<file path="src/rtl/reg_writeback_queue.sv">
// reg_writeback_queue: buffers result writes from execution and drains them one
// per cycle onto the register file write port. It also forwards pending values
// so that operand reads never return stale data.
// Optional feature macro: WB_FWD_EN. When it is defined, the pending-write
// forwarding search is built. When it is undefined, the forwarding outputs are
// tied to zero.
module reg_writeback_queue #(
    parameter int DEPTH = 4,
    parameter int AW    = 5,
    parameter int DW    = 32
) (
    input  logic                        Clk,
    input  logic                        Reset,
    input  logic                        In_Valid,
    output logic                        In_Ready,
    input  logic [AW-1:0]               In_Addr,
    input  logic [DW-1:0]               In_Data,
    input  logic                        Port_Busy,
    input  logic                        Flush,
    output logic [AW-1:0]               W_Addr,
    output logic [DW-1:0]               W_Data,
    output logic                        Write_Reg,
    input  logic [AW-1:0]               Fwd_Addr_A,
    output logic                        Fwd_Hit_A,
    output logic [DW-1:0]               Fwd_Data_A,
    input  logic [AW-1:0]               Fwd_Addr_B,
    output logic                        Fwd_Hit_B,
    output logic [DW-1:0]               Fwd_Data_B,
    output logic [$clog2(DEPTH+2)-1:0]  Pending
);
    localparam int PW = $clog2(DEPTH);
    localparam int CW = $clog2(DEPTH+1);
    localparam int NW = $clog2(DEPTH+2);

    logic [AW-1:0] q_addr [DEPTH];
    logic [DW-1:0] q_data [DEPTH];
    logic [PW-1:0] rd_ptr, wr_ptr;
    logic [CW-1:0] count;
    logic          do_push, do_pop;

    // A full queue refuses a push even when it pops in the same cycle, so ready depends only on count.
    assign In_Ready = (count != CW'(DEPTH));
    // A write to r0 is accepted but discarded. Flush also drops a push made in the same cycle.
    assign do_push  = In_Valid && In_Ready && !Flush && (In_Addr != '0);
    assign do_pop   = (count != '0) && !Port_Busy && !Flush;
    assign Pending  = NW'(count) + NW'(Write_Reg);

    // Queue storage. Its contents are meaningless unless they fall inside the count window, so it has no reset.
    always_ff @(posedge Clk) begin
        if (do_push) begin
            q_addr[wr_ptr] <= In_Addr;
            q_data[wr_ptr] <= In_Data;
        end
    end

    // Pointers, occupancy, and the output stage that feeds the register file write port.
    always_ff @(posedge Clk) begin
        if (Reset) begin
            rd_ptr    <= '0;
            wr_ptr    <= '0;
            count     <= '0;
            Write_Reg <= 1'b0;
            W_Addr    <= '0;
            W_Data    <= '0;
        end else if (Flush) begin
            rd_ptr    <= '0;
            wr_ptr    <= '0;
            count     <= '0;
            Write_Reg <= 1'b0;
        end else begin
            if (do_push) wr_ptr <= wr_ptr + 1'b1;
            if (do_pop) begin
                rd_ptr <= rd_ptr + 1'b1;
                W_Addr <= q_addr[rd_ptr];
                W_Data <= q_data[rd_ptr];
            end
            Write_Reg <= do_pop;
            if (do_push && !do_pop)      count <= count + 1'b1;
            else if (!do_push && do_pop) count <= count - 1'b1;
        end
    end

`ifdef WB_FWD_EN
    logic [PW-1:0] idx_a, idx_b;

    // Walk the queue from the oldest entry to the newest, so a later match overrides an earlier one.
    // The output stage is seeded first because it is the oldest pending write.
    always_comb begin
        Fwd_Hit_A  = 1'b0;
        Fwd_Data_A = '0;
        Fwd_Hit_B  = 1'b0;
        Fwd_Data_B = '0;
        idx_a      = '0;
        idx_b      = '0;
        if (Write_Reg && Fwd_Addr_A != '0 && W_Addr == Fwd_Addr_A) begin
            Fwd_Hit_A  = 1'b1;
            Fwd_Data_A = W_Data;
        end
        if (Write_Reg && Fwd_Addr_B != '0 && W_Addr == Fwd_Addr_B) begin
            Fwd_Hit_B  = 1'b1;
            Fwd_Data_B = W_Data;
        end
        for (int i = 0; i < DEPTH; i++) begin
            if (i < int'(count)) begin
                idx_a = rd_ptr + PW'(i);
                idx_b = rd_ptr + PW'(i);
                if (Fwd_Addr_A != '0 && q_addr[idx_a] == Fwd_Addr_A) begin
                    Fwd_Hit_A  = 1'b1;
                    Fwd_Data_A = q_data[idx_a];
                end
                if (Fwd_Addr_B != '0 && q_addr[idx_b] == Fwd_Addr_B) begin
                    Fwd_Hit_B  = 1'b1;
                    Fwd_Data_B = q_data[idx_b];
                end
            end
        end
    end
`else
    // Without forwarding the consumer stalls on Pending instead, so the lookup addresses are ignored.
    logic unused_fwd_addr;
    assign unused_fwd_addr = ^{Fwd_Addr_A, Fwd_Addr_B};
    assign Fwd_Hit_A  = 1'b0;
    assign Fwd_Data_A = '0;
    assign Fwd_Hit_B  = 1'b0;
    assign Fwd_Data_B = '0;
`endif

endmodule

</file>
<file path="config.mk">
export PLATFORM = asap7
export DESIGN_NAME = reg_writeback_queue
export DESIGN_NICKNAME = d
export VERILOG_FILES = /design/src/rtl/reg_writeback_queue.sv
export SDC_FILE = /design/constraint.sdc
export NUM_CORES = 1
export LEC_CHECK = 0
export BUFFER_PORTS_ARGS = -buffer_cell BUFx2_ASAP7_75t_R
export CAP_MARGIN = 25
export CORE_UTILIZATION = 40
export CORNER = TC
export DETAILED_ROUTE_END_ITERATION = 10
export PLACE_DENSITY = 0.68
export SLEW_MARGIN = 5
export SYNTH_ARGS = -nofsm -noshare
export SYNTH_HDL_FRONTEND = slang
export SYNTH_SLANG_ARGS = --single-unit
export TNS_END_PERCENT = 20
</file>
<file path="constraint.sdc">
# times in ps, capacitances in fF
create_clock -name Clk -period 350 [get_ports Clk]
set_input_delay 87.5 -clock Clk [delete_from_list [all_inputs] [get_ports Clk]]
set_output_delay 87.5 -clock Clk [all_outputs]
set_load 5 [all_outputs]
</file>
==> results.txt, run 1 <==
----------------------------------------------------
[Detailed routing]
  Violation count after the first detailed-route iteration ... 172
  Aggregate routed wire length ... around 2.3 mm
  # DRC ... 0
  Post-detailed-route count of antenna-violating nets ... 0
  Count of vias placed by the detailed router ... 7956
  Drt pass-1 iters ... 3
  Vias per inst ... roughly 6.6
  Routed wire per std cell ... 1.86 µm

[Worst setup path]
  Critical Path Start Type ... flip-flop
  Start point of the critical path ... count[0]$_SDFFE_PP0P_
  Critical register-to-register path endpoint ... q_data[2][12]$_DFFE_PP_
  Data arrival time at the worst-slack endpoint ... between 200 and 300 ps
  Register-to-Register Setup Slack ... 38 ps
  Standard cell with the maximum stage delay on the critical path ... DFFHQNx1_ASAP7_75t_R
  Highest fanout seen on the critical path ... 5
  Buffers & Inverters on Critical Path ... 1
  Critical path, cell by cell ... OR3x1 > XOR2x2 > BUFx6f
  Required arrival time at the worst endpoint ... approximately 260 ps
  Worst setup path end ... Pending[2]
  Critical path type ... reg -> out
  Family with the most delay on the worst path ... flip-flops
  Worst-case reg-to-reg path depth ... 7
  Largest stage delay on the critical path ... just under 70 ps
  Worst r2r src ... count[0]$_SDFFE_PP0P_
  Crit path capture type ... output port
  Depth of the critical timing path with buffers and inverters included ... 3

[Power]
  Cell leakage power ... 126 nW
  Ratio of total power to cell area ... 12100 nW/µm²
  Total power ... 1.67 mW
  Worst VDD drop ... between 2 and 3 mV

[Placed design]
  Place WS ... 20.8 ps
  Number of port buffers ... 83
  Routability congestion estimate ... 0.531
  Dpl hpwl ... 1.44 mm
  Number of placed instances, taps included ... 1173
  Placed Area ... approximately 130 µm²

[Global routing]
  Total overflow reported by the global router ... 0
  Overall global routing resource usage ... 6.89%
  Global-route wire length before repair ... 3.60 mm
  Largest net degree at the start of global routing ... 70
  Vias in the first global route ... about 7300

[Die]
  I/O pin total ... 160
  Die Outline Area ... 400 µm²
  Initial standard-cell utilization of the core ... 40.5%
  Number of core rows ... 66
  Core region area ... 319 µm²
  Horizontal extent of the die ... 20.0 µm
  Overall die height ... between 15 and 20 µm

[Timing]
  Number of hold violations in the final report ... 0
  Final worst clock skew ... 8.29 ps
  Tightest slew margin relative to the limit ... 56.1%
  Achievable frequency ... 2.96 GHz
  Number of setup violations in the final report ... 0
  Final max-slew violation count ... 0
  Minimum period implied by the final worst setup slack ... between 300 and 400 ps
  Setup_tns ... 0 ps
  RSZ-0062 raised after global routing ... true
  Worst path setup slack after routing ... 11.8 ps
  Final clock period utilization by the worst path ... between 90% and 100%
  Pin slew with the least headroom to its limit ... 140 ps

[Clocking]
  Clock tree buffer depth ... 2
  Register clock-pin slew on the reported worst setup and hold paths ... 19 ps
  Number of buffers created by CTS ... 17
  H-tree depth reported by CTS ... 4
  Worst skew pair latency ... 89 ps
  CTS Root Buffer Type ... BUFx4_ASAP7_75t_R
  CTS tree ... done
  Count of clock tree sinks ... slightly below 200

[Flow run]
  Number of violations of the max-capacitance limit ... 0

[Cells and area]
  Non-filler cells, final ... 1208
  Most common library cell in the layout ignoring fill and taps ... DFFHQNx1_ASAP7_75t_R
  N_diodes ... 0
  Net total in the final layout ... ~1100
  Synthesis-to-layout area growth ... 6.99%
  Commonest non-fill, non-tap cells in the layout ... DFFHQNx1_ASAP7_75t_R (190), NOR2x1_ASAP7_75t_R (149), AO21x2_ASAP7_75t_R (121)
  Fill count ... ~1600
  Post-layout instance area ... 139 µm²
  Fraction of final layout cells sized beyond drive strength 1 ... 36.5%

[Status]
  Outcome ... completed

[Logic synthesis]
  Yosys cell types ... 26
  Post-synthesis cell count ... just over 1000
  Synth Register Bits ... 193
  Post-Syn Area ... 129 µm²
  Yosys Warn Count ... 1
  Share of the yosys chip area belonging to registers ... 43.5%
  Per-instance average area after synthesis ... 0.128 µm²

[Worst hold path]
  Type of the worst min-delay path ... in -> reg

----------------------------------------------------
==> cells by family (layout without fill, tap and decap cells) <==
kind of cell / after synthesis / after routing / share of synthesized area (%)
simple gates: 284 / 284 / 19.4
compound gates: 269 / 269 / 22.3
buf+inv: 257 / 257 / 14.0
xor+xnor: 7 / 7 / 0.867
flops: 193 / 193 / 43.5
other cells: 1 / 66 / 0.0338
==> cell usage after synthesis, drive strengths merged <==
library cell | instances | share of area (%)
AND3 | 3 | 0.20
NAND2 | 75 | 5.1
OR3 | 39 | 2.6
AO221 | 1 | 0.11
BUF | 137 | 9.9
OA211 | 112 | 10
XOR2 | 2 | 0.25
NOR3 | 1 | 0.12
TIELO | 1 | 0.034
OR2 | 2 | 0.14
DFFHQN | 193 | 43
AO21 | 151 | 12
AND4 | 5 | 0.39
AOI211 | 2 | 0.27
NAND3 | 1 | 0.12
OA21 | 2 | 0.16
NOR2 | 149 | 10
OR5 | 1 | 0.090
INV | 120 | 4.1
AOI21 | 1 | 0.090
AND2 | 8 | 0.54
XNOR2 | 5 | 0.62
==> where the power goes <==
group	internal, mW	switching (mW)
registers	0.780	0.0613
logic	0.149	0.115
clock network	0.297	0.269
==> registers in the layout, indices dropped and copies added, names as in the netlist <==
signal,count
q_data,128
q_addr,20
Write_Reg,1
wr_ptr,2
rd_ptr,2
W_Data,32
W_Addr,5
count,3
==> how the worst min path moves through the flow <==
stage	from	to	cells past startpoint
2_1_floorplan	q_addr[2][4]$_DFFE_PP_	q_addr[2][4]$_DFFE_PP_	2
3_3_place_gp	q_addr[3][2]$_DFFE_PP_	q_addr[3][2]$_DFFE_PP_	2
3_5_place_dp	q_data[3][0]$_DFFE_PP_	q_data[3][0]$_DFFE_PP_	2
4_1_cts	Reset	count[2]$_SDFFE_PP0P_	2
5_1_grt	Reset	count[2]$_SDFFE_PP0P_	2
6_report	Reset	count[2]$_SDFFE_PP0P_	2
==> what timing repair did <==
item / in CTS / in global routing
setup endpoints to repair: 2 / 2
resized for setup: 2 / 4
setup buffers: 1 / 2
hold buffers: 0 / 0
pin swaps: 0 / 2
hold endpoints to repair: 0 / 0
==> layer usage <==
layer	vias to the layer above	wire (µm)	track usage [%]
M1	3266	-	-
M2	4232	1010	16.3
M3	353	978	12.6
M4	105	155	2.32
M5	0	107	2.65
M6	0	0	0
M7	-	0	0
==> per-stage QoR <==
stage               hold WS (ps)  utilization [%]
floorplan                   69.5                -
global placement            71.9             41.3
detailed placement          71.7             41.3
CTS                         11.0             43.3
global route                8.16             43.4
finish                      13.1             43.4
==> final cells by class <==
cell class	count	area [µm²]	share of cell area (%)
sequential	193	56.3	40.7
tie	66	2.89	2.08
clock buffer	21	4.56	3.29
multi-input combinational	560	55.1	39.8
clock inverter	11	1.72	1.24
tap	132	3.85	2.78
timing repair buffer	105	8.82	6.37
inverter	120	5.26	3.80
Note: power is estimated with default switching activity, not from simulation.
==> run 2: changes to the inputs <==
ABC_AREA = 1   (was not set)
==> results.txt, run 2 <==
----------------------------------------------------
[Power]
  Cell leakage power ... 139 nW (+10%)
  Worst VDD drop ... 3.76 mV (+31%)
  Ratio of total power to cell area ... 11400 nW/µm² (-5.9%)

[Cells and area]
  Register with the most flip-flops ... q_data
  Commonest non-fill, non-tap cells in the layout ... OA21x2_ASAP7_75t_R (200), DFFHQNx1_ASAP7_75t_R (190), NAND2x1_ASAP7_75t_R (174)
  Fill count ... 1592 (+0.38%)
  Synthesis-to-layout area growth ... 10.0%
  Final cell utilization of the core ... 44.8% (+1.5 points)
  Largest register FFs ... 128 (unchanged)
  Registers with the most flip-flops ... q_data x128, W_Data x32, q_addr x20
  Post-layout instance area ... 145 µm² (+4.3%)
  Fraction of final layout cells sized beyond drive strength 1 ... 33.7% (-2.8 points)
  N_diodes ... 0 (unchanged)
  Most common library cell in the layout ignoring fill and taps ... OA21x2_ASAP7_75t_R
  Net total in the final layout ... 1183 (+6.1%)

[Die]
  Core region area ... 322 µm² (+0.90%)
  I/O pin total ... 160 (unchanged)
  Horizontal extent of the die ... 20.1 µm (+0.65%)
  Die Outline Area ... 405 µm² (+1.3%)
  Overall die height ... 20.1 µm (+0.65%)
  Number of core rows ... 66 (unchanged)
  Initial standard-cell utilization of the core ... 40.7% (+0.22 points)

[Clocking]
  Number of buffers created by CTS ... 17 (unchanged)
  Clock tree buffer depth ... 2 (unchanged)
  CTS Root Buffer Type ... BUFx4_ASAP7_75t_R
  Worst skew pair latency ... 88 ps (about the same)
  Count of clock tree sinks ... 193 (unchanged)
  H-tree depth reported by CTS ... 4 (unchanged)
  CTS tree ... done
  Register clock-pin slew on the reported worst setup and hold paths ... 21 ps (+2 ps)
  Number of hold buffers added after CTS ... 0 (unchanged)

[Logic synthesis]
  Most used flip-flop cell after synthesis ... DFFHQNx1_ASAP7_75t_R
  FFs w/ async S/R, synth ... 0% (unchanged)
  Most used standard cell by instance count after synthesis ... OA21x2_ASAP7_75t_R
  Synth Register Bits ... 193 (unchanged)
  Share of the yosys chip area belonging to registers ... 42.9% (-0.62 points)
  Portion of synthesized cell area occupied by the leading cell type ... 42.9% (-0.62 points)
  Post-Syn Area ... 131 µm² (+1.4%)
  Yosys Warn Count ... 1 (unchanged)
  Largest area contributor in the synthesized netlist ... DFFHQNx1_ASAP7_75t_R
  Area contributors post-synth ... DFFHQNx1_ASAP7_75t_R (43%), OA21x2_ASAP7_75t_R (16%), NAND2x1_ASAP7_75t_R (12%)
  Yosys cell types ... 24 (-7.7%)
  Commonest cells post-synth ... OA21x2_ASAP7_75t_R (200), DFFHQNx1_ASAP7_75t_R (193), NAND2x1_ASAP7_75t_R (174)
  Post-synthesis cell count ... 1058 (+4.6%)
  Per-instance average area after synthesis ... 0.124 µm² (-3.1%)

[Detailed routing]
  Routed wire per std cell ... 1.87 µm (+0.31%)
  Wire length the detailed router placed on M2 ... 1.04 mm (+3.0%)
  Post-detailed-route count of antenna-violating nets ... 0 (unchanged)
  Aggregate routed wire length ... 2.39 mm (+6.0%)
  Drt pass-1 iters ... 4 (+1)
  Top routing layer in use ... M5
  Vias per inst ... 6.47 (-1.7%)
  Count of vias placed by the detailed router ... 8262 (+3.8%)
  M4 wire length ... 191 µm (+23%)
  Violation count after the first detailed-route iteration ... 151 (-12%)
  # DRC ... 0 (unchanged)
  M3 layer wire length in the routed design ... 1.04 mm (+6.5%)

[Placed design]
  Routability congestion estimate ... 0.523 (-1.5%)
  Placed Area ... 136 µm² (+3.4%)
  Dpl hpwl ... 1.55 mm (+7.7%)
  Place WS ... 11.0 ps (-9.84 ps)
  Number of port buffers ... 83 (unchanged)

[Timing]
  Setup_tns ... 0 ps (unchanged)
  Number of setup violations in the final report ... 0 (unchanged)
  Achievable frequency ... 2.89 GHz (-2.4%)
  Final worst clock skew ... 7.56 ps (-0.728 ps)
  Pin slew with the least headroom to its limit ... 110 ps (-30.6 ps)
  Worst path setup slack after routing ... 3.41 ps (-8.35 ps)
  RSZ-0062 raised after global routing ... true
  Worst hold slack ... 13.1 ps (+0.0520 ps)
  Tightest slew margin relative to the limit ... 65.7% (+9.6 points)
  Minimum period implied by the final worst setup slack ... 347 ps (+8.35 ps)
  Final clock period utilization by the worst path ... 99.0% (+2.4 points)
  Number of hold violations in the final report ... 0 (unchanged)
  Final max-slew violation count ... 0 (unchanged)

[Global routing]
  Vias in the first global route ... 7595 (+4.2%)
  Global-route wire length before repair ... 3.76 mm (+4.5%)
  Total overflow reported by the global router ... 0 (unchanged)
  Largest net degree at the start of global routing ... 70 (unchanged)
  Overall global routing resource usage ... 7.19% (+0.30 points)

[Worst setup path]
  Start point of the critical path ... count[0]$_SDFFE_PP0P_
  Critical Path Start Type ... flip-flop
  Critical path type ... reg -> reg
  Data arrival time at the worst-slack endpoint ... 420 ps (+170 ps)
  Highest fanout seen on the critical path ... 32 (+27)
  Worst r2r src ... count[0]$_SDFFE_PP0P_
  Required arrival time at the worst endpoint ... 424 ps (+161 ps)
  Crit path capture type ... flip-flop

[Flow run]
  Number of violations of the max-capacitance limit ... 0 (unchanged)

[Worst hold path]
  Type of the worst min-delay path ... in -> reg
  Beginning of the worst hold path ... Reset

[Status]
  Outcome ... completed

----------------------------------------------------
run 2: changes by cell type after synthesis, moves of 38 or more:
| cell | previous run | this run |
|---|---|---|
| AO21x2_ASAP7_75t_R | 120 | 0 |
| OR3x1_ASAP7_75t_R | 39 | 1 |
| NOR2x1_ASAP7_75t_R | 149 | 40 |
| NAND2x1_ASAP7_75t_R | 75 | 174 |
| OA211x2_ASAP7_75t_R | 112 | 0 |
| OA21x2_ASAP7_75t_R | 2 | 200 |
| AO21x1_ASAP7_75t_R | 31 | 134 |
run 2: timing repair:
action / 4_1_cts / 5_1_grt
setup buffers: 4 / 5
endpoints found under the setup margin: 2 / 3
gates resized for setup: 5 / 3
pin swaps: 2 / 3
run 2: worst paths after layout:
path                                                 to  slack, ps  cells past startpoint
worst max-delay path            q_data[0][13]$_DFFE_PP_          3                     11
worst min-delay path               Write_Reg$_SDFF_PP0_         13                      2
worst max register to register  q_data[0][13]$_DFFE_PP_          3                     11
worst min register to register  q_data[1][10]$_DFFE_PP_         64                      2
run 2: where the power goes:
part	total [mW]	internal, mW	switching [mW]	leakage (nW)
combinational	0.285	0.151	0.133	87.8
sequential	0.779	0.746	0.0337	42.6
clock	0.578	0.296	0.282	8.75
run 2: final cells by class:
cell class / instances / area (µm²) / share of cell area, %
Tap cell: 132 / 3.85 / 2.66
Inverter: 122 / 5.41 / 3.74
Timing Repair Buffer: 120 / 10.4 / 7.21
Clock inverter: 12 / 2.68 / 1.86
Multi-Input combinational cell: 611 / 58.5 / 40.5
Clock buffer: 20 / 4.45 / 3.08
Sequential cell: 193 / 56.3 / 39.0
Tie cell: 66 / 2.89 / 2.00
run 2: per-layer routing:
metal	track usage, %	vias to the layer above
M2	17.2	4405
M3	12.9	367
M6	0	0
M7	0	-
M1	-	3392
M4	2.50	98
M5	2.85	0
run 2: per-stage QoR:
stage                     power (mW)  cells
after floorplan                 1.06   1123
after global placement          1.08   1235
after detailed placement        1.08   1235
after CTS                       1.65   1271
after global routing            1.68   1276
final                           1.64   1276
run 2: kinds of logic (layout without fill, tap and decap cells):
logic type | count (synthesis) | count (layout) | synth area share, %
xor gates and xnor gates | 3 | 3 | 0.366
other | 1 | 66 | 0.0333
DFF | 193 | 193 | 42.9
buffers and inverters | 253 | 274 | 12.7
AOI/OAI and AO/OA | 364 | 364 | 27.3
and+or+nand+nor | 244 | 244 | 16.7
run 2: critical path, stage by stage, from the launching register on:
cell and delay, ps:
DFFHQNx2_ASAP7_75t_R 76, NAND2x2_ASAP7_75t_R 24, INVx3_ASAP7_75t_R 13, BUFx3_ASAP7_75t_R 20
BUFx3_ASAP7_75t_R 17, AOI21x1_ASAP7_75t_R 23, NAND2x2_ASAP7_75t_R 21, NOR2x2_ASAP7_75t_R 16
NAND2x1_ASAP7_75t_R 23, BUFx6f_ASAP7_75t_R 38, NAND2x1_ASAP7_75t_R 20, OA21x2_ASAP7_75t_R 24
==> run 3: changes to the inputs <==
CORE_UTILIZATION = 50   (was 40)
PLACE_DENSITY = 0.8   (was 0.68)
==> results.txt, run 3 (synthesized netlist as in run 2, its figures left out) <==
----------------------------------------------------
[Status]
  Outcome ... completed

[Power]
  Ratio of total power to cell area ... 11200 nW/µm² (-1.4%)
  Worst VDD drop ... 4.47 mV (+19%)
  Cell leakage power ... 138 nW (-0.95%)

[Die]
  I/O pin total ... 160 (unchanged)
  Core region area ... 257 µm² (-20%)
  Horizontal extent of the die ... 18.2 µm (-9.5%)
  Initial standard-cell utilization of the core ... 51.1% (+10 points)
  Die Outline Area ... 331 µm² (-18%)
  Number of core rows ... 59 (-11%)
  Overall die height ... 18.2 µm (-9.5%)

[Worst setup path]
  Buffers & Inverters on Critical Path ... 4 (unchanged)
  Worst r2r src ... count[1]$_SDFFE_PP0P_
  Critical path type ... reg -> reg
  Data arrival time at the worst-slack endpoint ... 415 ps (-6 ps)
  Standard cell with the maximum stage delay on the critical path ... DFFHQNx2_ASAP7_75t_R
  Family with the most delay on the worst path ... simple AND/OR/NAND/NOR gates
  Crit path capture type ... flip-flop
  Dominant cell type by count on the critical path ... NAND2x2_ASAP7_75t_R
  Worst-case reg-to-reg path depth ... 11 (unchanged)
  Highest fanout seen on the critical path ... 32 (unchanged)
  Required arrival time at the worst endpoint ... 422 ps (-2 ps)
  Critical register-to-register path endpoint ... q_addr[1][2]$_DFFE_PP_
  Critical Path Start Type ... flip-flop
  Register-to-Register Setup Slack ... 7 ps (+4 ps)
  Critical path, cell by cell ... NAND2x2 > INVx3 > BUFx3 > BUFx3 > AOI21x1 > NAND2x2 > NOR2x2 > NAND2x2 > BUFx10 > NAND2x1 > OA21x2
  Largest stage delay on the critical path ... 77 ps (about the same)

[Placed design]
  Number of placed instances, taps included ... 1217 (-1.5%)
  Place WS ... 16.3 ps (+5.29 ps)
  Placed Area ... 136 µm² (-0.60%)
  Dpl hpwl ... 1.48 mm (-4.5%)
  Number of port buffers ... 83 (unchanged)
  Routability congestion estimate ... 0.537 (+2.7%)

[Timing]
  RSZ-0062 raised after global routing ... true
  Number of setup violations in the final report ... 0 (unchanged)
  Tightest slew margin relative to the limit ... 48.8% (-17 points)
  Pin slew with the least headroom to its limit ... 164 ps (+54.1 ps)
  Setup_tns ... 0 ps (unchanged)
  Final max-slew violation count ... 0 (unchanged)
  Minimum period implied by the final worst setup slack ... 343 ps (-3.52 ps)
  Achievable frequency ... 2.91 GHz (+1.0%)
  Number of hold violations in the final report ... 0 (unchanged)
  Final worst clock skew ... 6.99 ps (-0.575 ps)
  Final clock period utilization by the worst path ... 98.0% (-1.0 points)
  Worst path setup slack after routing ... 6.93 ps (+3.52 ps)

[Cells and area]
  Final cell utilization of the core ... 56.2% (+11 points)
  Synthesis-to-layout area growth ... 10.0% (about the same)
  Net total in the final layout ... 1179 (-0.34%)
  Largest register FFs ... 128 (unchanged)
  Non-filler cells, final ... 1258 (-1.4%)
  Fraction of final layout cells sized beyond drive strength 1 ... 33.5% (-0.23 points)
  Register with the most flip-flops ... q_data
  Storage element area ... 56.3 µm² (unchanged)
  Fill count ... 1325 (-17%)
  Post-layout instance area ... 144 µm² (about the same)
  Area occupied by multi-input gates ... 58.5 µm² (unchanged)
  N_diodes ... 0 (unchanged)
  Registers with the most flip-flops ... q_data x128, W_Data x32, q_addr x20
  Commonest non-fill, non-tap cells in the layout ... OA21x2_ASAP7_75t_R (200), DFFHQNx1_ASAP7_75t_R (190), NAND2x1_ASAP7_75t_R (174)
  Most common library cell in the layout ignoring fill and taps ... OA21x2_ASAP7_75t_R

[Detailed routing]
  Routed wire per std cell ... 1.79 µm (-4.2%)
  Drt pass-1 iters ... 2 (-2)
  # DRC ... 0 (unchanged)
  Aggregate routed wire length ... 2.25 mm (-5.5%)
  Vias per inst ... 6.57 (+1.5%)
  Violation count after the first detailed-route iteration ... 95 (-37%)
  Count of vias placed by the detailed router ... 8271 (+0.11%)
  Post-detailed-route count of antenna-violating nets ... 0 (unchanged)

[Worst hold path]
  Number of instances on the worst hold path ... 2 (unchanged)
  Type of the worst min-delay path ... in -> reg
  Beginning of the worst hold path ... Reset
  Sink of the worst hold path ... Write_Reg$_SDFF_PP0_

[Clocking]
  Worst skew pair latency ... 88 ps (about the same)
  Number of buffers created by CTS ... 17 (unchanged)
  Number of hold buffers added after CTS ... 0 (unchanged)
  Register clock-pin slew on the reported worst setup and hold paths ... 20 ps (about the same)
  Count of clock tree sinks ... 193 (unchanged)
  H-tree depth reported by CTS ... 4 (unchanged)
  CTS Root Buffer Type ... BUFx4_ASAP7_75t_R
  CTS tree ... done
  Clock tree buffer depth ... 2 (unchanged)

[Global routing]
  Total overflow reported by the global router ... 0 (unchanged)
  Global-route wire length before repair ... 3.67 mm (-2.4%)
  Largest net degree at the start of global routing ... 95 (+36%)
  Vias in the first global route ... 7978 (+5.0%)
  Overall global routing resource usage ... 8.42% (+1.2 points)

[Flow run]
  Number of violations of the max-capacitance limit ... 0 (unchanged)

----------------------------------------------------
-- run 3: cell count changes in the layout (fill, tap and decap cells not counted), moves of 2 or more --
cell                      before  now
BUFx10_ASAP7_75t_R            17   19
BUFx24_ASAP7_75t_R             2    0
BUFx6f_ASAP7_75t_R            19   13
CKINVDCx10_ASAP7_75t_R         1    3
CKINVDCx5p33_ASAP7_75t_R       2    0
CKINVDCx9p33_ASAP7_75t_R       0    3
INVx6_ASAP7_75t_R              3    1
-- run 3: per-stage QoR --
step | total power, mW | hold WS (ps)
after floorplan | 1.06 | 62.6
after global placement | 1.08 | 64.4
after detailed placement | 1.08 | 63.9
after CTS | 1.62 | 14.7
after global routing | 1.66 | 13.7
final | 1.62 | 16.1
-- run 3: cell type report --
cell class,count,share of cell area [%]
clock buffer,17,2.33
inverter,122,3.74
sequential,193,39.0
clock inverter,15,3.12
tie,66,2.00
timing repair buffer,116,6.97
tap,118,2.38
multi-input combinational,611,40.5
-- run 3: how the worst max path moves through the flow --
stage                                     start                      to  slack (ps)  cells past startpoint
after floorplan           count[0]$_SDFFE_PP0P_  q_addr[0][0]$_DFFE_PP_          64                     10
after global placement               In_Addr[2]  q_addr[1][2]$_DFFE_PP_          18                      9
after detailed placement             In_Addr[2]  q_addr[1][2]$_DFFE_PP_          16                      9
after CTS                 count[1]$_SDFFE_PP0P_              Pending[1]        -0.6                      5
after global routing      count[1]$_SDFFE_PP0P_              Pending[1]          -3                      5
final                     count[1]$_SDFFE_PP0P_  q_addr[1][2]$_DFFE_PP_           7                     11
-- run 3: where the power goes --
part	total, mW	internal [mW]	leakage (nW)	switching (mW)
combinational	0.284	0.151	86.9	0.133
sequential	0.780	0.745	42.6	0.0347
clock	0.554	0.244	8.24	0.310
total	1.62	1.14	138	0.478
-- run 3: per-layer routing --
layer	routed length, µm	up-vias	share of wire, %	track usage, %
M1	-	3384	-	-
M5	92	0	4.1	2.46
M4	213	93	9.5	3.00
M6	0	0	0	0
M7	0	-	0	0
M2	857	4389	38	18.2
M3	1090	405	48	17.4
-- run 3: timing repair --
item,4_1_cts,5_1_grt
endpoints found under the hold margin,0,0
resized for setup,5,4
setup buffers,6,3
setup endpoints to repair,2,2
pin swaps,1,2
